### config.mk
export PLATFORM = ihp-sg13g2
export DESIGN_NAME = led_sched
export DESIGN_NICKNAME = d
export VERILOG_FILES = /design/src/rtl/led_sched.sv
export SDC_FILE = /design/constraint.sdc
export NUM_CORES = 1
export LEC_CHECK = 0
export ABC_AREA = 1
export BUFFER_PORTS_ARGS = -buffer_cell sg13g2_buf_4
export CAP_MARGIN = 20
export CORE_ASPECT_RATIO = 0.6
export CORE_MARGIN = 25
export CORE_UTILIZATION = 58
export DETAILED_ROUTE_END_ITERATION = 7
export HOLD_SLACK_MARGIN = 0.03
export PLACE_DENSITY = 0.78
export RECOVER_POWER = 25
export SETUP_SLACK_MARGIN = 0.2
export SLEW_MARGIN = 20
export SYNTH_ARGS = -nofsm -noshare
export SYNTH_HDL_FRONTEND = slang
export SYNTH_SLANG_ARGS = --single-unit
### constraint.sdc
create_clock -name clk -period 1.7 [get_ports clk]
set_input_delay 0.34 -clock clk [delete_from_list [all_inputs] [get_ports clk]]
set_output_delay 0.34 -clock clk [all_outputs]
set_load 0.01 [all_outputs]
### src/rtl/led_sched.sv
// Purpose: two-requester round-robin LED pattern player; a granted job plays
//          (rep+1) A/B cycles, each phase holding led for HALF_PERIOD clocks.
// Latency/backpressure: grant one edge after a request is seen in IDLE; requests
//          are simply left pending while busy, abort kills a job on the next edge.
// Ports: clk/rst_n (async active-low); req[1:0] level requests; pat0/pat1
//        {phaseB,phaseA} LED values; rep0/rep1 repeat counts; abort cancel;
//        gnt one-hot grant pulse; owner current/last job index; busy while
//        playing; done normal-completion pulse; led registered LED drive.
module led_sched #(
  parameter int unsigned HALF_PERIOD = 200_000_000,
  parameter int unsigned CNT_W       = 32
) (
  input  logic       clk,
  input  logic       rst_n,
  input  logic [1:0] req,
  input  logic [3:0] pat0,
  input  logic [3:0] pat1,
  input  logic [7:0] rep0,
  input  logic [7:0] rep1,
  input  logic       abort,
  output logic [1:0] gnt,
  output logic       owner,
  output logic       busy,
  output logic       done,
  output logic [1:0] led
);

  typedef enum logic [1:0] {IDLE, PH_A, PH_B} state_t;

  localparam logic [CNT_W-1:0] LAST = CNT_W'(HALF_PERIOD - 1);

  state_t           state_q;
  logic [CNT_W-1:0] cnt_q;
  logic [3:0]       pat_q;
  logic [7:0]       rem_q;
  logic             prio_q;   // requester that wins a simultaneous request
  logic [1:0]       gnt_q;
  logic             owner_q;
  logic             busy_q;
  logic             done_q;
  logic [1:0]       led_q;

  // Arbitration winner and its job parameters, evaluated only in IDLE.
  logic       pick_d;
  logic [3:0] sel_pat_d;
  logic [7:0] sel_rep_d;
  logic       last_d;

  always_comb begin
    pick_d    = 1'b0;
    if (req == 2'b11) pick_d = prio_q;
    else              pick_d = req[1];
    sel_pat_d = pick_d ? pat1 : pat0;
    sel_rep_d = pick_d ? rep1 : rep0;
    last_d    = (cnt_q == LAST);
  end

  always_ff @(posedge clk or negedge rst_n) begin
    if (!rst_n) begin
      state_q <= IDLE;
      cnt_q   <= '0;
      pat_q   <= '0;
      rem_q   <= '0;
      prio_q  <= 1'b0;
      gnt_q   <= 2'b00;
      owner_q <= 1'b0;
      busy_q  <= 1'b0;
      done_q  <= 1'b0;
      led_q   <= 2'b00;
    end else begin
      // Both pulses default low so each lasts exactly one cycle.
      gnt_q  <= 2'b00;
      done_q <= 1'b0;
      case (state_q)
        IDLE: begin
          if (|req) begin
            gnt_q   <= pick_d ? 2'b10 : 2'b01;
            owner_q <= pick_d;
            prio_q  <= ~pick_d;
            pat_q   <= sel_pat_d;
            rem_q   <= sel_rep_d;
            cnt_q   <= '0;
            led_q   <= sel_pat_d[1:0];
            busy_q  <= 1'b1;
            state_q <= PH_A;
          end
        end
        PH_A: begin
          if (abort) begin
            state_q <= IDLE;
            led_q   <= 2'b00;
            cnt_q   <= '0;
            busy_q  <= 1'b0;
          end else if (last_d) begin
            cnt_q   <= '0;
            led_q   <= pat_q[3:2];
            state_q <= PH_B;
          end else begin
            cnt_q <= cnt_q + 1'b1;
          end
        end
        PH_B: begin
          // Abort takes precedence over the final edge, so no done pulse.
          if (abort) begin
            state_q <= IDLE;
            led_q   <= 2'b00;
            cnt_q   <= '0;
            busy_q  <= 1'b0;
          end else if (last_d) begin
            cnt_q <= '0;
            if (rem_q != 8'd0) begin
              rem_q   <= rem_q - 8'd1;
              led_q   <= pat_q[1:0];
              state_q <= PH_A;
            end else begin
              led_q   <= 2'b00;
              done_q  <= 1'b1;
              busy_q  <= 1'b0;
              state_q <= IDLE;
            end
          end else begin
            cnt_q <= cnt_q + 1'b1;
          end
        end
        default: begin
          state_q <= IDLE;
          busy_q  <= 1'b0;
          led_q   <= 2'b00;
          cnt_q   <= '0;
        end
      endcase
    end
  end

  assign gnt   = gnt_q;
  assign owner = owner_q;
  assign busy  = busy_q;
  assign done  = done_q;
  assign led   = led_q;

endmodule
==> impl_metrics.json, run 1 <==
{
  "status": "finished clean",
  "cap_violations": 0,
  "hp-start": "abort",
  "drive_gt1_share_pct": 19.4,
  "grt_pass1_vias": 2688,
  "min_path_type": "primary input to flip-flop",
  "synth_seq_cells": 54,
  "synth_comb_area_leader": "simple AND/OR/NAND/NOR gates",
  "cts_sinks": 54,
  "ctsHoldBuffers": 0,
  "min_path_cells": 2,
  "fin_crit_ns": 1.43,
  "clk_path_buf_depth": 2,
  "tapCellCount": 0,
  "finalHoldViolCount": 0,
  "num-nets-final": 473,
  "yosys.cell_types.count": 26,
  "worstPathArrival_ns": 1.54,
  "worstMarginPinSlew_ns": 0.302,
  "track_usage_pct": 6.33,
  "end_kind": "flip-flop",
  "cts_buffers": 9,
  "die_area_um2": 21400,
  "initial_core_util_pct": 60.0,
  "fmax_mhz": 699,
  "syn_area_per_cell_um2": 14.4,
  "synth-xor-area-share_pct": 1.38,
  "p_leak_uw": 0.189,
  "syn_area_um2": 5270,
  "cellPowerDensity_nw_per_um2": 590,
  "clockRootBuffer": "buf_4",
  "grt_max_degree": 9,
  "reg2reg_slack_ns": 0.27,
  "syn2layout_area_growth_pct": 17.4,
  "insertion_delay_ns": 0.23,
  "grt_pass1_wl_mm": 16.1,
  "dpl.hpwl_mm": 8.13,
  "power.total_uw": 3650,
  "drtAntennaViolNets": 0,
  "skew_ns": 0.00357,
  "row_count": 19,
  "vias_per_cell": 5.79,
  "die_h_um": 124,
  "ys_seq_area_share_pct": 50.2,
  "finalSetupViolations": 0,
  "yosys.area_share.simple_pct": 28.8,
  "dr.pass1.iters": 4,
  "finalCritPeriodShare_pct": 84.1,
  "place_congestion": 0.460,
  "ys_top_cells_by_area": "dfrbpq_1 (50%), nand2_1 (7.2%), inv_1 (6.1%)",
  "critPathKind": "flip-flop to flip-flop",
  "synth.largest_area_cell": "dfrbpq_1",
  "core_area_um2": 8790,
  "irDropWorstVdd_mv": 9.78,
  "routed_wl_mm": 9.96,
  "required_ns": 1.81,
  "synth_cells": 366,
  "setup_tns_ns": 0,
  "diodes": 0,
  "die_x_um": 173,
  "clk_pin_slew_ns": 0.05,
  "overflow": 0,
  "ff2ff_path_depth": 13,
  "drcViolationCount": 0,
  "synth_nets": 395,
  "rsz0062_at_grt": "false",
  "slew_violations": 0,
  "reg2reg_to": "rem_q[3]",
  "maxSlewHeadroom_pct": 87.9,
  "port_buffers": 35,
  "netlist.area_leader.share_pct": 50.2,
  "drv_fanout": 0,
  "pin_count": 36,
  "h-tree-depth": 3,
  "critical_path.startpoint_type": "flip-flop",
  "path_max_fanout": 8,
  "cts_tree": "done",
  "drt-initial-drc-count": 127,
  "muxShareOfSynthArea_pct": 1.38,
  "antenna_found_initial": 0,
  "vias": 2572,
  "min_to": "done",
  "synth_compound_area_share_pct": 10.7,
  "post_drt_wl_per_cell_um": 22.4,
  "r2r-start": "rem_q[1]",
  "yosysWarnings": 1
}
## registers in the layout, summed over array words and instances (netlist names)
signal / flops
pat_q: 4
prio_q: 1
busy: 1
rem_q: 8
owner: 1
cnt_q: 32
led: 2
gnt: 2
done: 1
state_q: 2
## worst max-delay path: stages (launching register included)
cell and delay (ns):
dfrbpq_1 0.22, nor3_2 0.14, nand2_2 0.10, nor2_2 0.10
nand2b_2 0.08, nor2_2 0.11, nand2_2 0.08, nand2_2 0.07
inv_1 0.05, nand2_1 0.05, nand2_2 0.08, buf_4 0.12
o21ai_1 0.05, o21ai_1 0.06
## cells in the mapped netlist
cell and number:
and2_1 2, nor3_1 25, nor4_1 7, o21ai_1 31, nor2b_2 1, a21oi_1 21
nand2b_1 3, nand2_1 52, a22oi_1 5, buf_1 4, inv_1 59, nor2_2 5
nand2_2 12, nand4_1 7, inv_2 3, xnor2_1 2, dfrbpq_1 54, a21o_1 3
nand2b_2 1, nor2_1 39, nand3_1 11, nor3_2 4, xor2_1 3, buf_4 2
nor2b_1 6, mux2_1 4
## routing by layer
layer   up-vias  share of wire, %  wire [µm]  track usage (%)
Metal2     1133                51       5090             15.1
Metal1     1390                 -          -                -
Metal5        -                 0          0                0
Metal4        0               2.4        235                0
Metal3       49                47       4630             10.7
## logic make-up (layout without fill, tap and decap cells)
| kind of cell | after synthesis | after routing |
|---|---|---|
| AND/OR/NAND/NOR | 175 | 175 |
| flip-flops | 54 | 54 |
| multiplexers | 4 | 4 |
| buffers and inverters | 68 | 146 |
| XOR/XNOR | 5 | 5 |
| AO/OA/AOI/OAI | 60 | 60 |
## how the worst max path moves through the flow
stage | from | slack (ns) | depth (start not counted) | endpoint
4_1_cts | rem_q[0] | 0.21 | 13 | rem_q[3]
6_report | rem_q[1] | 0.27 | 13 | rem_q[3]
2_1_floorplan | rem_q[0] | 0.44 | 12 | rem_q[0]
5_1_grt | rem_q[1] | 0.15 | 12 | rem_q[6]
3_3_place_gp | rem_q[0] | 0.24 | 13 | rem_q[3]
3_5_place_dp | rem_q[0] | 0.11 | 13 | rem_q[3]
## power breakdown
part           internal [µW]  switching [µW]  total, µW
clock                    199             253        452
combinational            415             601       1020
sequential              2080             101       2180
total                   2700             955       3650
## per-stage QoR
stage / area [µm²] / hold slack [ns] / worst slack [ns] / utilization [%] / cells
after floorplan: 5270 / 0.269 / 0.443 / - / 366
after global placement: 5940 / 0.289 / 0.241 / 67.5 / 424
after detailed placement: 5940 / 0.284 / 0.113 / 67.5 / 424
after CTS: 6090 / 0.263 / 0.209 / 69.2 / 435
after global routing: 6190 / 0.249 / 0.148 / 70.4 / 444
final: 6190 / 0.281 / 0.270 / 70.4 / 444
## layout make-up
type	instances	area (µm²)
timing repair buffer	73	798
sequential	54	2650
fill	451	2600
clock inverter	2	10.9
multi-input combinational	244	2250
inverter	62	348
clock buffer	9	131
## what timing repair did
| action | CTS | global route |
|---|---|---|
| pin swaps | 0 | 5 |
| setup buffers | 0 | 9 |
| endpoints found under the setup margin | 5 | 27 |
| resized for setup | 3 | 14 |
| cloned | 0 | 0 |
## layout by cell type, fill, tap and decap left out, types with 6 or more instances in the layout
cell type and instances:
dfrbpq_1 49, nand3_1 11, o21ai_1 31, nand4_1 7
inv_1 58, nor2b_1 6, buf_4 46, nor3_1 25
nor2_1 37, nor2_2 7, nand2_1 48, nand2_2 16
nor4_1 7, buf_1 36, a21oi_1 21, inv_2 6
Note: power is estimated with default switching activity, not from simulation.
==> inputs of run 2 (changes only) <==
- clock period: 1.7 -> 1.48 ns (I/O delays scaled with it)
==> run 2 against run 1 <==
Against the previous run:
- sequential share of layout area down 2.4 points
- global-route usage up 0.10 points
- first-iteration DRC count decreased by 7.1%
- hold slack got worse by 0.069 ns
- design area rose by 6.9%
- clock power up 18%
- flip-flop and latch count stayed put
- critical path depth fell by 3
- combinational power rose by 30%
- register-to-register slack worse by 0.11 ns
- via count grew 6.2%
- wire length rose by 4.2%
- largest power group unchanged
- highest routed layer is now Metal5
==> impl_metrics.json, run 2 (same netlist as run 1, synthesis figures left out) <==
{
  "reg2reg_to": "cnt_q[28]",
  "pwr-share-clk_pct": 12.2,
  "cp_slowest_cell": "dfrbpq_2",
  "status": "finished clean",
  "stdcell_area_um2": 6620,
  "fin_crit_ns": 1.32,
  "critPathKind": "flip-flop to flip-flop",
  "place_area_um2": 5970,
  "port_buffers": 35,
  "diodes": 0,
  "p_comb_share_pct": 30.5,
  "initial_core_util_pct": 60.0,
  "timing.hold.ws_ns": 0.212,
  "drtAntennaViolNets": 0,
  "dpl.hpwl_mm": 7.85,
  "final_common_cell": "buf_1",
  "finalSetupViolations": 0,
  "grt_max_degree": 9,
  "grt_pass1_vias": 2795,
  "die_x_um": 173,
  "regMostFlops": "cnt_q",
  "slew_violations": 0,
  "critical_path.startpoint_type": "flip-flop",
  "tapCellCount": 0,
  "largest_reg_flops": 32,
  "slowest_delay_ns": 0.21,
  "finalCritPeriodShare_pct": 89.2,
  "core_area_um2": 8790,
  "min_to": "done",
  "placed_cells": 427,
  "dr.pass1.iters": 4,
  "intPower_uw": 3190,
  "crit_buf_inv": 1,
  "num-nets-final": 506,
  "irDropWorstVdd_mv": 7.35,
  "cts_tree": "done",
  "syn2layout_area_growth_pct": 25.5,
  "path_max_fanout": 4,
  "min_path_type": "primary input to flip-flop",
  "mostFrequentLayoutCells": "buf_1 (61), inv_1 (52), buf_4 (44), nand2_1 (43), dfrbpq_1 (37)",
  "drcViolationCount": 0,
  "finalHoldViolCount": 0,
  "rsz0062_at_grt": "true",
  "p_sw_share_pct": 26.7,
  "pin_count": 36,
  "end_kind": "flip-flop",
  "layoutNonFillerInstCount": 477,
  "die_area_um2": 21400,
  "drv_fanout": 0,
  "drive_gt1_share_pct": 27.7,
  "clockRootBuffer": "buf_4",
  "overflow": 0,
  "seq_power_share_pct": 57.3,
  "maxSlewHeadroom_pct": 91.1,
  "required_ns": 1.59,
  "post_drt_wl_per_cell_um": 21.8,
  "fmax_mhz": 757,
  "cts_buffers": 9,
  "clk_path_buf_depth": 2,
  "utilization_pct": 75.3,
  "routed_wl_mm": 10.4,
  "p_leak_uw": 0.176,
  "die_h_um": 124,
  "cts_sinks": 54,
  "drt-initial-drc-count": 118,
  "insertion_delay_ns": 0.24,
  "ff2ff_path_depth": 10,
  "cap_violations": 0,
  "grt_pass1_wl_mm": 16.2,
  "reg2reg_slack_ns": 0.16,
  "largest_registers": "cnt_q x32, rem_q x8, pat_q x4",
  "h-tree-depth": 3,
  "vias_per_cell": 5.73,
  "switchingPower_uw": 1160,
  "hp-start": "abort",
  "min_path_cells": 2,
  "worstPathArrival_ns": 1.44,
  "clk_pin_slew_ns": 0.05,
  "crit_chain": "nand2_1, nor2b_1, nand2_1, nor2b_2, nand4_1, buf_2, nor3_2, nand3_1, and2_1, nor3_2",
  "worstMarginPinSlew_ns": 0.223,
  "cellPowerDensity_nw_per_um2": 658,
  "skew_ns": 0.00683,
  "r2r-start": "cnt_q[8]",
  "vias": 2731,
  "track_usage_pct": 6.44,
  "antenna_found_initial": 0,
  "place_congestion": 0.466,
  "row_count": 19,
  "cp_top_family": "simple AND/OR/NAND/NOR gates"
}
-- run 2: worst register-to-register path, stage delays in order (launching register included) --
cell and delay (ns):
dfrbpq_2 0.21, nand2_1 0.05, nor2b_1 0.06, nand2_1 0.06
nor2b_2 0.08, nand4_1 0.11, buf_2 0.12, nor3_2 0.11
nand3_1 0.18, and2_1 0.13, nor3_2 0.08
-- run 2: metal layers --
layer	part of all wire [%]	vias to the layer above	routed length, µm	global-route usage [%]
Metal2	50	1222	5150	14.4
Metal5	0.087	-	9	0
Metal4	2.0	4	206	0
Metal3	48	56	5010	11.6
Metal1	-	1449	-	-
-- run 2: how the worst max path moves through the flow --
stage / start / to / slack (ns) / cells past startpoint
2_1_floorplan: rem_q[0] / rem_q[0] / 0.22 / 12
3_3_place_gp: rem_q[1] / rem_q[3] / 0.08 / 13
3_5_place_dp: rem_q[1] / rem_q[6] / -0.02 / 12
4_1_cts: rem_q[2] / rem_q[3] / 0.19 / 13
5_1_grt: rem_q[2] / rem_q[7] / 0.05 / 13
6_report: cnt_q[8] / cnt_q[28] / 0.16 / 10
-- run 2: what timing repair did --
item,CTS,global route
pin swaps,11,25
gates resized for setup,23,41
setup buffers,19,20
setup endpoints to repair,25,43
hold buffers,0,0
-- run 2: layout make-up --
class | count | area, µm²
Fill cell | 393 | 2180
Sequential cell | 54 | 2680
Multi-Input combinational cell | 244 | 2360
Clock inverter | 2 | 10.9
Inverter | 62 | 363
Clock buffer | 9 | 131
Timing Repair Buffer | 106 | 1070
-- run 2: power by group through the flow --
stage	Combinational (µW)	Sequential (µW)	Clock [µW]
6_report	1330	2500	532
5_1_grt	1480	2520	599
4_1_cts	1230	2490	540
3_5_place_dp	1140	2520	0
3_3_place_gp	1120	2510	0
2_1_floorplan	712	2510	0
-- run 2: metrics by stage --
| stage | setup WS, ns | TNS, ns | power, µW |
|---|---|---|---|
| floorplan | 0.223 | 0 | 3220 |
| global placement | 0.0843 | 0 | 3630 |
| detailed placement | -0.0207 | -0.0417 | 3660 |
| CTS | 0.192 | 0 | 4260 |
| global route | 0.0487 | 0 | 4600 |
| finish | 0.159 | 0 | 4360 |
==> inputs of run 3 (changes only) <==
- SETUP_SLACK_MARGIN: 0.2 -> unset
==> run 3 against run 2 <==
Against the previous run:
- flip-flop and latch count stayed put
- clock power decreased by 0.9%
- utilization fell by 4.6 points
- design area down 6.1%
- global-route usage shrank 0.28 points
- setup slack got worse by 0.065 ns
- register-to-register slack lost 0.07 ns
- non-clock buffer count decreased by 30
- sequential power is essentially flat
- first-iteration DRC count shrank 26%
- critical path depth decreased by 1
- critical path type unchanged
- largest power group unchanged
==> impl_metrics.json, run 3 (same netlist as run 1, synthesis figures left out) <==
{
  "timing.critical_path.to": "led[0]",
  "path_max_fanout": 8,
  "initial_core_util_pct": 60.0,
  "cts_buffers": 9,
  "core_area_um2": 8790,
  "post_drt_wl_per_cell_um": 21.8,
  "drcViolationCount": 0,
  "reg2reg_slack_ns": 0.09,
  "status": "finished clean",
  "antenna_found_initial": 0,
  "reg2reg_to": "led[0]",
  "clockRootBuffer": "buf_4",
  "row_count": 19,
  "cellPowerDensity_nw_per_um2": 678,
  "largest_registers": "cnt_q x32, rem_q x8, pat_q x4",
  "layoutNonFillerInstCount": 447,
  "drtAntennaViolNets": 0,
  "fin_crit_ns": 1.39,
  "vias": 2574,
  "routed_wl_mm": 9.73,
  "grt_pass1_wl_mm": 15.5,
  "slew_violations": 0,
  "skew_ns": 0.00490,
  "fillers": 435,
  "critical_path.startpoint_type": "flip-flop",
  "ctsHoldBuffers": 0,
  "finalHoldViolCount": 0,
  "num-nets-final": 476,
  "overflow": 0,
  "irDropWorstVdd_mv": 8.34,
  "dr_wl_metal3_mm": 4.83,
  "clk_path_buf_depth": 2,
  "finalCritPeriodShare_pct": 93.7,
  "die_h_um": 124,
  "mostFrequentLayoutCells": "inv_1 (59), dfrbpq_1 (51), nand2_1 (50), buf_4 (44), buf_1 (37)",
  "tapCellCount": 0,
  "clk_pin_slew_ns": 0.05,
  "regMostFlops": "cnt_q",
  "largest_reg_flops": 32,
  "finalSetupViolations": 0,
  "crit_path_start": "cnt_q[16]",
  "pin_count": 36,
  "critPathKind": "flip-flop to flip-flop",
  "required_ns": 1.60,
  "drt-metal2-wl_mm": 4.66,
  "p_leak_uw": 0.191,
  "cts_sinks": 54,
  "drive_gt1_share_pct": 18.8,
  "placed_cells": 427,
  "rsz0062_at_grt": "true",
  "r2r-start": "cnt_q[16]",
  "routed-wl-metal4_um": 186,
  "die_area_um2": 21400,
  "syn2layout_area_growth_pct": 17.8,
  "port_buffers": 35,
  "h-tree-depth": 3,
  "grt_pass1_vias": 2690,
  "dpl.hpwl_mm": 7.85,
  "maxSlewHeadroom_pct": 89.2,
  "insertion_delay_ns": 0.24,
  "worstMarginPinSlew_ns": 0.272,
  "cap_violations": 0,
  "vias_per_cell": 5.76,
  "timing.hold.ws_ns": 0.218,
  "diodes": 0,
  "end_kind": "flip-flop",
  "fmax_mhz": 721,
  "final_common_cell": "inv_1",
  "drv_fanout": 0,
  "cts_tree": "done",
  "place_congestion": 0.466,
  "worstPathArrival_ns": 1.51,
  "grt_max_degree": 9,
  "die_x_um": 173,
  "dr.pass1.iters": 4,
  "min_path_type": "primary input to flip-flop",
  "track_usage_pct": 6.15,
  "ff2ff_path_depth": 9,
  "drt-initial-drc-count": 87
}
run 3: stage by stage:
stage / power [µW] / setup TNS (ns) / utilization [%] / worst slack (ns) / area, µm²
finish: 4210 / 0 / 70.7 / 0.0939 / 6210
global route: 4450 / -0.138 / 70.7 / -0.0341 / 6210
CTS: 4180 / 0 / 69.6 / 0.00970 / 6120
detailed placement: 3660 / -0.0417 / 68.0 / -0.0207 / 5970
global placement: 3630 / 0 / 68.0 / 0.0843 / 5970
floorplan: 3220 / 0 / - / 0.223 / 5270
run 3: worst min path at each step:
stage                   start   endpoint  slack [ns]  depth (start not counted)
floorplan            pat_q[2]   pat_q[2]        0.27                          2
finish                  abort       done        0.22                          2
global placement    cnt_q[24]  cnt_q[24]        0.29                          2
CTS                     abort       done        0.21                          2
global route            abort       done        0.19                          2
detailed placement   pat_q[2]   pat_q[2]        0.29                          2
run 3: final cells by class:
cell class / count / area [µm²] / area share [%]
Clock inverter: 2 / 10.9 / 0.175
Multi-Input combinational cell: 244 / 2240 / 36.1
Clock buffer: 9 / 131 / 2.10
Timing Repair Buffer: 76 / 827 / 13.3
Inverter: 62 / 347 / 5.58
Sequential cell: 54 / 2650 / 42.7
run 3: critical path: stages, from the launching register on:
cell	delay (ns)
dfrbpq_1	0.24
nand2_1	0.07
inv_1	0.09
nand4_1	0.13
nor3_1	0.12
nand3_1	0.14
nand2_1	0.07
nand2_1	0.15
buf_8	0.14
mux2_1	0.13
run 3: repair_timing:
item | 4_1_cts | 5_1_grt
setup buffers | 0 | 9
pin swaps | 0 | 4
gates resized for setup | 1 | 12
endpoints found under the hold margin | 0 | 0
endpoints found under the setup margin | 4 | 17
run 3: power by group:
part,internal [µW],switching (µW)
Clock,228,299
Combinational,497,690
Sequential,2390,104
Total,3120,1090
run 3: routing by layer:
layer,global-route usage (%),part of all wire [%]
Metal5,0,0.52
Metal4,0,1.9
Metal3,11.4,50
Metal2,13.4,48
